<file path="src/rtl/ext_uart_tx_pkg.sv">
`default_nettype none
// ============================================================================
// Module      : ext_uart_tx_pkg
// Description : Shared constants for the EXT-channel UART transmitter.
//               TX state encodings are global `define values so that both
//               the FSM and any observer use one encoding.
//               Optional feature macro: EXT_UART_TX_PARITY_EN.
// Revision    : 1.0 - initial release
// ============================================================================

`ifndef EXT_UART_TX_STATES_DEFINED
`define EXT_UART_TX_STATES_DEFINED
`define TX_IDLE   3'd0
`define TX_START  3'd1
`define TX_DATA   3'd2
`define TX_PARITY 3'd3
`define TX_STOP   3'd4
`endif

package ext_uart_tx_pkg;

    // Width of one transported byte.
    localparam int   C_BYTE_W    = 8;
    // Width of the TX state register.
    localparam int   C_STATE_W   = 3;
    // Line level of an idle UART (also the stop-bit level).
    localparam logic C_UART_IDLE = 1'b1;

endpackage

`default_nettype wire

</file>
<file path="src/rtl/ext_uart_tx_fifo.sv">
`default_nettype none
// ============================================================================
// Module      : ext_uart_tx_fifo
// Description : Small synchronous byte FIFO feeding the UART shifter.
//               Read data is presented combinationally from the head entry.
//   clk   in   system clock
//   reset in   synchronous active-high reset (clears pointers and count)
//   push  in   write din on this edge (ignored when full)
//   din   in   byte to write
//   pop   in   advance the head on this edge (ignored when empty)
//   dout  out  head entry
//   count out  number of stored bytes, 0..FIFO_DEPTH
//   full  out  count == FIFO_DEPTH
// Revision    : 1.0 - initial release
// ============================================================================
module ext_uart_tx_fifo
    import ext_uart_tx_pkg::*;
#(
    parameter int FIFO_DEPTH = 4,
    parameter int FIFO_AW    = 2
) (
    input  logic                clk,
    input  logic                reset,
    input  logic                push,
    input  logic [C_BYTE_W-1:0] din,
    input  logic                pop,
    output logic [C_BYTE_W-1:0] dout,
    output logic [FIFO_AW:0]    count,
    output logic                full
);

    localparam int               C_CNT_W    = FIFO_AW + 1;
    localparam logic [FIFO_AW:0] C_FULL_CNT = FIFO_DEPTH[FIFO_AW:0];

    logic [C_BYTE_W-1:0] r_mem [FIFO_DEPTH];
    logic [FIFO_AW-1:0]  r_wr_ptr;
    logic [FIFO_AW-1:0]  r_rd_ptr;
    logic [FIFO_AW:0]    r_count;
    logic                w_do_push;
    logic                w_do_pop;

    // Protect the pointers even if a caller violates the handshake.
    assign w_do_push = push && (r_count != C_FULL_CNT);
    assign w_do_pop  = pop  && (r_count != '0);

    always_ff @(posedge clk) begin
        if (reset) begin
            r_wr_ptr <= '0;
            r_rd_ptr <= '0;
            r_count  <= '0;
        end else begin
            if (w_do_push) r_wr_ptr <= r_wr_ptr + FIFO_AW'(1);
            if (w_do_pop)  r_rd_ptr <= r_rd_ptr + FIFO_AW'(1);
            r_count <= r_count + C_CNT_W'(w_do_push) - C_CNT_W'(w_do_pop);
        end
    end

    // Storage needs no reset; only entries behind the pointers are read.
    always_ff @(posedge clk) begin
        if (w_do_push) r_mem[r_wr_ptr] <= din;
    end

    assign dout  = r_mem[r_rd_ptr];
    assign count = r_count;
    assign full  = (r_count == C_FULL_CNT);

endmodule
`default_nettype wire

</file>
<file path="src/rtl/ext_uart_tx.sv">
`default_nettype none
// ============================================================================
// Module      : ext_uart_tx
// Description : Device-side endpoint of the CPU EXT output channel. Bytes
//               written on cq/cwre are queued and sent as UART frames on txd
//               (8N1, or 8E1 when EXT_UART_TX_PARITY_EN is defined).
//   clk   in   system clock
//   reset in   synchronous active-high reset, aborts any frame in flight
//   cq    in   byte from the EXT channel
//   cwre  in   write strobe, accepted when cbsy is low
//   cbsy  out  registered FIFO-full indication (stalls the writer)
//   txd   out  registered serial line, idle high
//   idle  out  registered, FIFO empty and shifter idle
// Revision    : 1.0 - initial release
// ============================================================================
module ext_uart_tx
    import ext_uart_tx_pkg::*;
#(
    parameter int CLK_DIV    = 868,
    parameter int FIFO_DEPTH = 4,
    parameter int FIFO_AW    = 2
) (
    input  logic                clk,
    input  logic                reset,
    input  logic [C_BYTE_W-1:0] cq,
    input  logic                cwre,
    output logic                cbsy,
    output logic                txd,
    output logic                idle
);

    localparam int                  C_BAUD_W      = (CLK_DIV > 2) ? $clog2(CLK_DIV) : 1;
    localparam logic [C_BAUD_W-1:0] C_BAUD_RELOAD = C_BAUD_W'(CLK_DIV - 1);
    localparam int                  C_CNT_W       = FIFO_AW + 1;
    localparam logic [FIFO_AW:0]    C_FULL_CNT    = FIFO_DEPTH[FIFO_AW:0];

    logic [C_STATE_W-1:0] r_state;
    logic [C_STATE_W-1:0] w_state_next;
    logic [C_BAUD_W-1:0]  r_baud;
    logic [2:0]           r_bit_idx;
    logic [C_BYTE_W-1:0]  r_shift;
    logic                 r_txd;
    logic                 r_cbsy;
    logic                 r_idle;
`ifdef EXT_UART_TX_PARITY_EN
    logic                 r_parity;
`endif

    logic                 w_push;
    logic                 w_pop;
    logic                 w_bit_end;
    logic [C_BYTE_W-1:0]  w_fifo_dout;
    logic [FIFO_AW:0]     w_fifo_count;
    logic                 w_fifo_full;
    logic [FIFO_AW:0]     w_count_next;

    // The registered cbsy always equals the FIFO's full flag, so the FIFO
    // flag gates the push directly.
    assign w_push       = cwre && !w_fifo_full;
    assign w_bit_end    = (r_baud == '0);
    assign w_count_next = w_fifo_count + C_CNT_W'(w_push) - C_CNT_W'(w_pop);

    ext_uart_tx_fifo #(
        .FIFO_DEPTH (FIFO_DEPTH),
        .FIFO_AW    (FIFO_AW)
    ) u_fifo (
        .clk   (clk),
        .reset (reset),
        .push  (w_push),
        .din   (cq),
        .pop   (w_pop),
        .dout  (w_fifo_dout),
        .count (w_fifo_count),
        .full  (w_fifo_full)
    );

    // Next state and pop decision; pops happen only on the IDLE edge or on
    // the last STOP cycle so consecutive frames run without a gap.
    always_comb begin
        w_state_next = r_state;
        w_pop        = 1'b0;
        case (r_state)
            `TX_IDLE: begin
                if (w_fifo_count != '0) begin
                    w_pop        = 1'b1;
                    w_state_next = `TX_START;
                end
            end
            `TX_START: begin
                if (w_bit_end) w_state_next = `TX_DATA;
            end
            `TX_DATA: begin
                if (w_bit_end && (r_bit_idx == 3'd7)) begin
`ifdef EXT_UART_TX_PARITY_EN
                    w_state_next = `TX_PARITY;
`else
                    w_state_next = `TX_STOP;
`endif
                end
            end
`ifdef EXT_UART_TX_PARITY_EN
            `TX_PARITY: begin
                if (w_bit_end) w_state_next = `TX_STOP;
            end
`endif
            `TX_STOP: begin
                if (w_bit_end) begin
                    if (w_fifo_count != '0) begin
                        w_pop        = 1'b1;
                        w_state_next = `TX_START;
                    end else begin
                        w_state_next = `TX_IDLE;
                    end
                end
            end
            default: w_state_next = `TX_IDLE;
        endcase
    end

    always_ff @(posedge clk) begin
        if (reset) begin
            r_state   <= `TX_IDLE;
            r_baud    <= '0;
            r_bit_idx <= '0;
            r_shift   <= '0;
            r_txd     <= C_UART_IDLE;
            r_cbsy    <= 1'b0;
            r_idle    <= 1'b1;
`ifdef EXT_UART_TX_PARITY_EN
            r_parity  <= 1'b0;
`endif
        end else begin
            r_state <= w_state_next;
            r_cbsy  <= (w_count_next == C_FULL_CNT);
            r_idle  <= (w_count_next == '0) && (w_state_next == `TX_IDLE);

            if (w_pop) begin
                // Load a new byte and drive the start bit on the same edge.
                r_shift   <= w_fifo_dout;
                r_baud    <= C_BAUD_RELOAD;
                r_bit_idx <= '0;
                r_txd     <= ~C_UART_IDLE;
`ifdef EXT_UART_TX_PARITY_EN
                r_parity  <= ^w_fifo_dout;
`endif
            end else begin
                case (r_state)
                    `TX_START: begin
                        if (w_bit_end) begin
                            r_baud    <= C_BAUD_RELOAD;
                            r_bit_idx <= '0;
                            r_txd     <= r_shift[0];
                            r_shift   <= r_shift >> 1;
                        end else begin
                            r_baud <= r_baud - C_BAUD_W'(1);
                        end
                    end
                    `TX_DATA: begin
                        if (w_bit_end) begin
                            r_baud <= C_BAUD_RELOAD;
                            if (r_bit_idx == 3'd7) begin
`ifdef EXT_UART_TX_PARITY_EN
                                r_txd <= r_parity;
`else
                                r_txd <= C_UART_IDLE;
`endif
                            end else begin
                                r_bit_idx <= r_bit_idx + 3'd1;
                                r_txd     <= r_shift[0];
                                r_shift   <= r_shift >> 1;
                            end
                        end else begin
                            r_baud <= r_baud - C_BAUD_W'(1);
                        end
                    end
`ifdef EXT_UART_TX_PARITY_EN
                    `TX_PARITY: begin
                        if (w_bit_end) begin
                            r_baud <= C_BAUD_RELOAD;
                            r_txd  <= C_UART_IDLE;
                        end else begin
                            r_baud <= r_baud - C_BAUD_W'(1);
                        end
                    end
`endif
                    `TX_STOP: begin
                        if (w_bit_end) begin
                            // No byte waiting (a waiting byte takes the w_pop path).
                            r_baud <= '0;
                            r_txd  <= C_UART_IDLE;
                        end else begin
                            r_baud <= r_baud - C_BAUD_W'(1);
                        end
                    end
                    default: begin
                        r_baud <= '0;
                        r_txd  <= C_UART_IDLE;
                    end
                endcase
            end
        end
    end

    assign cbsy = r_cbsy;
    assign txd  = r_txd;
    assign idle = r_idle;

endmodule
`default_nettype wire

</file>
<file path="config.mk">
export PLATFORM = ihp-sg13g2
export DESIGN_NAME = ext_uart_tx
export DESIGN_NICKNAME = d
export VERILOG_FILES = /design/src/rtl/ext_uart_tx_pkg.sv /design/src/rtl/ext_uart_tx_fifo.sv /design/src/rtl/ext_uart_tx.sv
export SDC_FILE = /design/constraint.sdc
export NUM_CORES = 1
export LEC_CHECK = 0
export ABC_AREA = 1
export BUFFER_PORTS_ARGS = -buffer_cell sg13g2_buf_2
export CAP_MARGIN = 10
export CORE_UTILIZATION = 56
export CTS_BUF_LIST = sg13g2_buf_8
export DETAILED_ROUTE_END_ITERATION = 7
export PLACE_DENSITY = 0.82
export SYNTH_ARGS = -nofsm -noshare
export SYNTH_HDL_FRONTEND = slang
export SYNTH_SLANG_ARGS = --single-unit
</file>
<file path="constraint.sdc">
create_clock -name clk -period 2.84 [get_ports clk]
set_input_delay 0.568 -clock clk [delete_from_list [all_inputs] [get_ports clk]]
set_output_delay 0.568 -clock clk [all_outputs]
set_load 0.01 [all_outputs]
</file>
==> metrics.csv, run 1 <==
stage;metric;value;unit
run_status;status;finished, violations left;
run_status;violations;fanout limit;
pwr;peakVddDrop;5.05;mV
route;via_per_inst;5.46;
global_route;grt_first_pass_wirelength;14.9;mm
synthesis;synth_flop_cell;dfrbpq_1;
route;vias;2657;
floorplan;die_w;137;µm
global_route;antenna_found_initial;0;
synthesis;synthDistinctLibCells;25;
timing;worst_pin_slew;0.261;ns
job;drv_cap;0;
synthesis;syn_inst;372;
route;firstDrtPassIters;4;
synthesis;syn_area;5850;µm²
clocking;clkTransAtPathRegs;0.03;ns
min_path;hold_end;u_fifo.r_mem[2][7];
setup_path;endpoint_kind;flip-flop;
final_layout;finalNetCount;488;
synthesis;synth.most_common_cell;nand2_1;
setup_path;crit_type;flip-flop to flip-flop;
clocking;cts_resized;0;
setup_path;worstReg2RegEnd;r_shift[6];
global_route;grt_overflow_total;0;
setup_path;start_kind;flip-flop;
clocking;cts_tree;built;
timing;drv_fanout;1;
clocking;cts-root-buf;buf_8;
pwr;power_density;523;nW/µm²
timing;finClkSkew;0.00306;ns
clocking;clock_sinks;68;
final_layout;antenna-diode-count;0;
global_route;grt_max_degree;17;
floorplan;die-area;18800;µm²
placement;io_buffer_count;13;
global_route;grt_usage;0.0677;
setup_path;reg2reg_depth;11;
timing;setup_tns;0;ns
setup_path;crit_arrival;1.96;ns
floorplan;die_h;137;µm
clocking;ctsHoldBuffers;0;
placement;dpl_cell_area;6500;µm²
route;ant_nets;0;
setup_path;crit_required;2.94;ns
setup_path;cp_max_fo;8;
clocking;numCtsBuffers;17;
route;drt_iter0_drc;181;
min_path;hp-start;u_fifo.r_mem[2][7];
timing;rsz0062_at_grt;no;
min_path;holdPathStages;2;
clocking;insertion_delay;0.22;ns
timing;slew_headroom;0.896;
clocking;h-tree-depth;4;
floorplan;start_util;0.585;
placement;dpl_worst_slack;1.01;ns
timing;max_freq;0.538;GHz
floorplan;nWellTaps;0;
synthesis;ys_top_cells_by_count;78 x nand2_1, 68 x dfrbpq_1, 45 x a21oi_1, 45 x o21ai_1, 36 x inv_1;
setup_path;rr_startpoint;r_baud[0];
floorplan;ios;14;
final_layout;final_core_utilization;0.696;
floorplan;floorplan.rows;26;
route;finalWirelength;8.83;mm
min_path;hold_class;flip-flop to flip-flop;
clocking;post-cts-setup-buffer-count;0;
synthesis;ys_warn_count;1;
placement;place_congestion;0.462;
timing;finalSetupViolCount;0;
final_layout;drive_gt1_frac;0.0903;
final_layout;synthToLayoutAreaGrowth;19.0;%
timing;min_period_over_period;0.655;
synthesis;synth_top_area_cell;dfrbpq_1;
setup_path;rrSetupSlack;0.98;ns
synthesis;yosysTopAreaCellShare;0.569;
timing;hold_viol_final;0;
synthesis;yosysSeqAreaShare;0.569;
timing;drv_slew;0;
route;drc;0;
synthesis;syn_area_per_cell;15.7;µm²
timing;fin_crit;1.86;ns
clocking;cts.path.max_buffers;2;
global_route;grt_pass1_vias;2648;
placement;dpl.hpwl;6.64;mm
synthesis;ys_ff_latch;68;
final_layout;design_area;6970;µm²
floorplan;core_area;10000;µm²
route;wire_per_inst;18.1;µm
timing;fin_ws;0.980;ns
synthesis;synth.area.top_cells;dfrbpq_1 57%, nand2_1 9.7%, a21oi_1 7.0%;
pwr;leakage;229;nW
-- per-layer routing --
layer / track usage / routed length (µm) / vias up
Metal2: 0.182 / 5010 / 1156
Metal4: 0 / 331 / 2
Metal3: 0.0992 / 3460 / 67
Metal1: - / - / 1432
Metal5: 0 / 34 / -
-- sequential cells by signal, summed over array words and instances (netlist names), named ones only --
| signal | cells |
|---|---|
| r_bit_idx | 3 |
| cbsy | 1 |
| r_state | 3 |
| u_fifo.count | 3 |
| u_fifo.r_rd_ptr | 2 |
| r_shift | 8 |
| u_fifo.r_mem | 32 |
| r_baud | 10 |
| txd | 1 |
| u_fifo.r_wr_ptr | 2 |
| idle | 1 |
-- cells in the final DEF, fill, tap and decap left out, types with 2 or more instances in the layout --
cell and count:
buf_1 20, nor3_1 13, nor2_1 20, a21oi_1 45
nand4_1 3, tiehi 68, nor2b_1 3, nor3_2 2
a21o_1 4, a221oi_1 4, inv_2 3, nand2_2 6
buf_2 13, buf_8 17, a22oi_1 5, nand2_1 78
xnor2_1 2, nand2b_1 4, nand3_1 11, o21ai_1 45
dfrbpq_1 68, inv_1 48
-- logic make-up after synthesis --
kind of cell,share of synthesized area
AO/OA/AOI/OAI,0.167
buffers and inverters,0.0546
XOR/XNOR,0.00744
flip-flops,0.569
AND/OR/NAND/NOR,0.200
other,0.00124
-- per-stage QoR --
stage	std cells	total power, mW	hold slack (ns)
floorplan	439	2.67	0.265
finish	487	3.64	0.287
global route	487	3.86	0.298
detailed placement	458	2.92	0.281
global placement	458	2.89	0.277
CTS	487	3.66	0.290
-- worst max path at each step --
stage	endpoint	cells past startpoint	from
after detailed placement	r_shift[6]	11	r_baud[0]
after CTS	r_shift[6]	11	r_baud[0]
final	r_shift[6]	11	r_baud[0]
after floorplan	idle	13	r_baud[0]
after global routing	r_shift[0]	11	r_baud[0]
after global placement	r_shift[0]	11	r_baud[0]
-- layout make-up --
class                      count  area, µm²
clock buffer                  17        401
multi-input combinational    250       2190
tie                           68        494
fill                         464       3040
clock inverter                12       65.3
timing repair buffer          33        263
inverter                      39        218
sequential                    68       3330
-- critical path: stages, from the launching register on --
cell and delay (ns):
dfrbpq_1 0.20, nor2_2 0.10, nand4_1 0.24, nor3_2 0.15, nand4_1 0.26, nand2_2 0.11
nand2_2 0.09, buf_1 0.16, buf_1 0.17, a221oi_1 0.11, a221oi_1 0.06, nor2_1 0.07
-- power by group --
group | switching (mW) | total (mW) | internal (mW)
sequential | 0.140 | 1.98 | 1.84
combinational | 0.593 | 0.939 | 0.346
clock | 0.275 | 0.722 | 0.447
(Power assumes the default switching activity.)
==> run 2: changes to the inputs <==
Settings changed: ABC_AREA 1 to 0, PLACE_DENSITY 0.82 to 0.85.
Clock period 2.84 ns to 1.7 ns, I/O delays scaled along.
==> run 2 against run 1 <==
Compared with the run above: the run still ends with fanout limit unresolved; combinational power grew 45%; utilization shrank 0.56 points; die area grew 0.67%; clock-buffer cell count is the same; wire length shrank 7.1%; hold slack gained 0.012 ns; critical path type unchanged; largest cell class unchanged.
==> metrics.csv, run 2 <==
stage;metric;value;unit;change
setup_path;crit_start;r_baud[0];;
clocking;ctsHoldBuffers;0;;unchanged
global_route;grt_first_pass_wirelength;13.7;mm;-8.4%
synthesis;ys_warn_count;1;;unchanged
timing;drv_slew;0;;unchanged
clocking;numCtsBuffers;17;;unchanged
setup_path;crit_buf_inv;2;;unchanged
clocking;clock_sinks;68;;unchanged
floorplan;core_area;10000;µm²;+0.47%
run_status;violations;fanout limit;;
route;ant_nets;0;;unchanged
synthesis;yosysTopAreaCellShare;0.564;;-0.00508
floorplan;nWellTaps;0;;unchanged
route;finalWirelength;8.20;mm;-7.1%
clocking;clkTransAtPathRegs;0.03;ns;about the same
setup_path;crit_chain;nor4_2 -> nand3_1 -> a21oi_2 -> buf_2 -> buf_1 -> nor2_1 -> nor3_1;;
timing;worst_pin_slew;0.430;ns;+0.170 ns
final_layout;largest_register;u_fifo.r_mem;;
synthesis;syn_area;5900;µm²;+0.90%
setup_path;start_kind;flip-flop;;
timing;max_freq;0.647;GHz;+20%
timing;hold_slack;0.299;ns;+0.0122 ns
setup_path;cpLargestDelayFamily;simple AND/OR/NAND/NOR gates;;
synthesis;ys_top_cells_by_count;68 x dfrbpq_1, 38 x mux2_1, 25 x nor2_1;;
timing;finClkSkew;0.00554;ns;+0.00248 ns
global_route;grt_pass1_vias;2279;;-14%
placement;io_buffer_count;13;;unchanged
floorplan;floorplan.rows;26;;unchanged
route;drt_iter0_drc;139;;-23%
synthesis;synth_flop_cell;dfrbpq_1;;
synthesis;yosysSeqAreaShare;0.564;;-0.00508
synthesis;ys_ff_latch;68;;unchanged
timing;slew_headroom;0.828;;-0.0678
timing;fin_crit;1.55;ns;-0.315 ns
setup_path;rr_startpoint;r_baud[0];;
final_layout;synthToLayoutAreaGrowth;17.6;%;
final_layout;mostFrequentLayoutCells;68 x dfrbpq_1, 68 x tiehi, 38 x mux2_1;;
min_path;hp-start;reset;;
clocking;cts-root-buf;buf_8;;
clocking;insertion_delay;0.22;ns;about the same
synthesis;syn_inst;283;;-24%
route;firstDrtPassIters;5;;+1
timing;min_period_over_period;0.909;;+0.254
global_route;grt_max_degree;17;;unchanged
synthesis;synth_top_area_cell;dfrbpq_1;;
synthesis;synthDistinctLibCells;32;;+28%
route;drc;0;;unchanged
timing;hold_viol_final;0;;unchanged
placement;placed_cells;363;;-21%
placement;dpl.hpwl;6.12;mm;-7.9%
floorplan;start_util;0.588;;+0.00249
clocking;h-tree-depth;4;;unchanged
setup_path;cpPeakStageDelay;0.28;ns;+0.02 ns
synthesis;synth.area.top_cells;dfrbpq_1 56%, mux2_1 12%, mux4_1 5.2%;;
timing;finalSetupViolCount;0;;unchanged
placement;place_congestion;0.466;;+0.84%
global_route;antenna_found_initial;0;;unchanged
setup_path;crit_type;flip-flop to flip-flop;;
clocking;post-cts-setup-buffer-count;0;;unchanged
pwr;peakVddDrop;12.9;mV;+160%
final_layout;reg_top3;u_fifo.r_mem (32), r_baud (10), r_shift (8);;
synthesis;syn_area_per_cell;20.9;µm²;+33%
final_layout;antenna-diode-count;0;;unchanged
route;via_per_inst;5.54;;+1.6%
pwr;power_density;803;nW/µm²;+54%
run_status;status;finished, violations left;;
floorplan;die_w;138;µm;+0.34%
timing;drv_fanout;1;;unchanged
final_layout;finalNetCount;393;;-19%
min_path;hold_class;input port to flip-flop;;
global_route;grt_overflow_total;0;;unchanged
clocking;cts_resized;0;;unchanged
clocking;cts.path.max_buffers;2;;unchanged
pwr;leakage;235;nW;+2.3%
pwr;power;5.58;mW;+53%
floorplan;die-area;19000;µm²;+0.67%
final_layout;drive_gt1_frac;0.0969;;+0.00659
route;wire_per_inst;20.9;µm;+15%
job;drv_cap;0;;unchanged
setup_path;crit_required;1.78;ns;-1.16 ns
clocking;cts_tree;built;;
timing;setup_tns;0;ns;unchanged
final_layout;fin_cells;392;;-20%
synthesis;synth.most_common_cell;dfrbpq_1;;
global_route;grt_usage;0.0640;;-0.00372
setup_path;cp_max_fo;7;;-1
final_layout;largest_reg_flops;32;;unchanged
timing;rsz0062_at_grt;no;;
setup_path;crit_arrival;1.62;ns;-0.34 ns
floorplan;die_h;138;µm;+0.34%
setup_path;crit_slowest_cell;nand3_1;;
floorplan;ios;14;;unchanged
route;vias;2172;;-18%
setup_path;endpoint_kind;flip-flop;;
[run 2: changes by cell type after synthesis, sizes merged, moves of 8 or more]
cell	change
o21ai	-33
mux4	+8
inv	-32
a21oi	-20
mux2	+38
nand2	-71
[run 2: power breakdown]
group          internal (mW)  switching (mW)
registers               2.80           0.234
logic                  0.688           0.668
clock network          0.747           0.442
[run 2: path summary, 6_finish.rpt]
| check | endpoint | slack (ns) | cells after the start |
|---|---|---|---|
| worst max-delay path | r_shift[5] | 0.15 | 7 |
| worst min register to register | r_bit_idx[2] | 0.30 | 2 |
| worst min-delay path | u_fifo.r_wr_ptr[0] | 0.30 | 2 |
| worst max register to register | r_shift[5] | 0.15 | 7 |
[run 2: layout make-up]
cell class	count	area [µm²]
Tie cell	68	494
Sequential cell	68	3330
Clock inverter	12	65.3
Timing Repair Buffer	28	232
Clock buffer	17	401
Inverter	7	38.1
Multi-Input combinational cell	192	2380
Fill cell	463	3110
[run 2: cell families (layout without fill, tap and decap cells)]
family | Yosys count | in the layout | synth area share
other | 1 | 68 | 0.00123
flip-flops | 68 | 68 | 0.564
AO/OA/AOI/OAI | 43 | 43 | 0.0700
AND/OR/NAND/NOR | 95 | 95 | 0.145
multiplexers | 46 | 46 | 0.168
buffers and inverters | 22 | 64 | 0.0313
XOR/XNOR | 8 | 8 | 0.0197
[run 2: per-layer routing]
metal	vias to the layer above	track usage	wire, µm
Metal1	1204	-	-
Metal2	919	0.178	4800
Metal3	49	0.0892	3210
Metal4	0	0	191
Metal5	-	0	0
[run 2: through the flow]
stage,setup WS [ns],area [µm²],util
6_report,0.155,6940,0.691
5_1_grt,0.0118,6940,0.691
4_1_cts,0.165,6940,0.691
3_5_place_dp,0.191,6480,0.644
3_3_place_gp,0.268,6480,0.644
2_1_floorplan,0.466,6390,-
==> run 3: changes to the inputs <==
Settings changed: CORE_UTILIZATION 56 to 55, PLACE_DENSITY 0.85 to 0.83.
==> run 3 against run 2 <==
Compared with the run above: sequential cell count is the same; critical path depth is the same; combinational power is essentially flat; the flow still finishes with violations (fanout limit); highest routed layer unchanged; clock skew is essentially flat; maximum frequency shrank 0.33%; critical path type unchanged; power grew 0.19%; non-clock buffer count grew 1; utilization shrank 3.1 points.
==> metrics.csv, run 3 (synthesis results as in run 2) <==
stage;metric;value;unit;change
run_status;status;finished, violations left;;
run_status;violations;fanout limit;;
setup_path;crit_slowest_cell;nand3_1;;
setup_path;endpoint_kind;flip-flop;;
route;finalWirelength;8.62;mm;+5.1%
timing;min_period_over_period;0.912;;+0.00301
setup_path;cp_max_fo;8;;+1
final_layout;nFillCells;505;;+9.1%
setup_path;cpLargestDelayFamily;simple AND/OR/NAND/NOR gates;;
clocking;clock_sinks;68;;unchanged
setup_path;crit_arrival;1.66;ns;+0.04 ns
pwr;pwr-share-seq;0.543;;about the same
min_path;hold_end;r_bit_idx[2];;
route;metal4_length;324;µm;+70%
final_layout;mostFrequentLayoutCells;68 x dfrbpq_1, 68 x tiehi, 38 x mux2_1;;
timing;rsz0062_at_grt;no;;
final_layout;multi_input_comb_area;2380;µm²;unchanged
pwr;power_density;804;nW/µm²;+0.14%
setup_path;crit_required;1.80;ns;+0.02 ns
clocking;h-tree-depth;4;;unchanged
clocking;cts_tree;built;;
route;vias;2216;;+2.0%
final_layout;synthToLayoutAreaGrowth;17.6;%;about the same
setup_path;start_kind;flip-flop;;
final_layout;finalNetCount;394;;+0.25%
pwr;switching_power;1.36;mW;+1.1%
global_route;grt_first_pass_wirelength;14.3;mm;+4.3%
final_layout;design_area;6950;µm²;about the same
floorplan;die_w;139;µm;+0.68%
pwr;intPower;4.23;mW;-0.11%
route;drc;0;;unchanged
global_route;grt_pass1_vias;2317;;+1.7%
clocking;cts_resized;0;;unchanged
placement;dpl_cell_area;6480;µm²;about the same
job;drv_cap;0;;unchanged
timing;drv_slew;0;;unchanged
setup_path;crit_chain;nor4_2 -> nand3_1 -> nor3_2 -> buf_1 -> mux2_1 -> nor2_1 -> nor3_1;;
clocking;insertion_delay;0.22;ns;about the same
route;drt_iter0_drc;148;;+6.5%
setup_path;crit_start;r_baud[0];;
final_layout;antenna-diode-count;0;;unchanged
timing;finalSetupViolCount;0;;unchanged
clocking;cts.path.max_buffers;2;;unchanged
min_path;hold_class;flip-flop to flip-flop;;
route;wire_per_inst;21.9;µm;+4.8%
global_route;antenna_found_initial;0;;unchanged
placement;dpl.hpwl;6.17;mm;+0.85%
setup_path;cpPeakStageDelay;0.26;ns;-0.02 ns
floorplan;core_area;10500;µm²;+4.8%
setup_path;rr_startpoint;r_baud[0];;
timing;slew_headroom;0.817;;-0.0115
floorplan;die-area;19200;µm²;+1.4%
min_path;holdPathStages;2;;unchanged
floorplan;die_h;139;µm;+0.68%
timing;fin_crit;1.55;ns;+0.00512 ns
min_path;hp-start;r_bit_idx[2];;
route;via_per_inst;5.64;;+1.8%
setup_path;worstReg2RegEnd;r_shift[4];;
pwr;peakVddDrop;5.78;mV;-55%
global_route;grt_usage;0.0672;;+0.00317
route;ant_nets;0;;unchanged
global_route;grt_max_degree;17;;unchanged
route;wl_metal3;3.33;mm;+3.9%
clocking;ctsHoldBuffers;0;;unchanged
timing;finClkSkew;0.00543;ns;-0.000116 ns
setup_path;reg2reg_depth;7;;unchanged
placement;place_congestion;0.470;;+0.71%
clocking;numCtsBuffers;17;;unchanged
timing;worst_pin_slew;0.459;ns;+0.0289 ns
final_layout;ff_latch_area;3330;µm²;unchanged
timing;setup_tns;0;ns;unchanged
pwr;leakage;263;nW;+12%
route;firstDrtPassIters;4;;-1
pwr;combPwrFrac;0.244;;about the same
timing;drv_fanout;1;;unchanged
final_layout;drive_gt1_frac;0.0916;;-0.00534
global_route;grt_overflow_total;0;;unchanged
final_layout;largest_reg_flops;32;;unchanged
clocking;post-cts-setup-buffer-count;0;;unchanged
final_layout;largest_register;u_fifo.r_mem;;
final_layout;reg_top3;u_fifo.r_mem (32), r_baud (10), r_shift (8);;
setup_path;crit_type;flip-flop to flip-flop;;
floorplan;ios;14;;unchanged
floorplan;nWellTaps;0;;unchanged
setup_path;rrSetupSlack;0.15;ns;about the same
clocking;cts-root-buf;buf_8;;
timing;hold_viol_final;0;;unchanged
pwr;power;5.59;mW;+0.19%
pwr;switching_share;0.243;;+0.00229
timing;max_freq;0.645;GHz;-0.33%
clocking;clkTransAtPathRegs;0.03;ns;about the same
placement;io_buffer_count;13;;unchanged
setup_path;crit_buf_inv;1;;-1
pwr;p_clk_frac;0.213;;about the same
floorplan;start_util;0.561;;-0.0270
route;route.layer.metal2.wl;4.96;mm;+3.3%
floorplan;floorplan.rows;27;;+3.8%
-- run 3: cell types whose count changed in the layout (fill, tap and decap cells not counted), sizes merged --
cell / before / now
buf: 45 / 46
-- run 3: worst min-delay path, cell delays in order, from the launching register on --
cell and delay, ns:
dfrbpq_1 0.17, a21oi_1 0.05, nor3_1 0.04
-- run 3: worst max-delay path by stage --
stage | endpoint | slack [ns] | cells after the start
after floorplan | cbsy | 0.47 | 8
after global placement | r_shift[4] | 0.23 | 7
after detailed placement | r_shift[4] | 0.16 | 7
after CTS | r_shift[4] | 0.15 | 7
after global routing | r_shift[4] | 0.02 | 7
final | r_shift[4] | 0.15 | 7
-- run 3: power by group through the flow --
stage          clock network, mW  logic, mW  registers [mW]
2_1_floorplan                  0       1.18            2.95
3_3_place_gp                   0       1.30            3.03
3_5_place_dp                   0       1.35            3.05
4_1_cts                     1.21       1.36            3.04
5_1_grt                     1.28       1.53            3.08
6_report                    1.19       1.36            3.03
-- run 3: per-layer routing --
metal   up-vias  share of wire  global-route usage
Metal3       55           0.39              0.0942
Metal5        -              0                   0
Metal1     1204              -                   -
Metal2      957           0.58               0.186
Metal4        0          0.038                   0
-- run 3: area by class of cell --
cell class,instances,share of cell area
clock buffer,17,0.0577
clock inverter,12,0.00940
inverter,7,0.00549
sequential,68,0.480
timing repair buffer,29,0.0340
multi-input combinational,192,0.343
tie,68,0.0711
-- run 3: metrics by stage --
step	std cells	util	hold slack [ns]	setup WS, ns
global placement	364	0.615	0.289	0.234
floorplan	350	-	0.272	0.466
finish	393	0.659	0.304	0.150
detailed placement	364	0.615	0.298	0.158
CTS	393	0.659	0.300	0.150
global route	393	0.659	0.308	0.0226
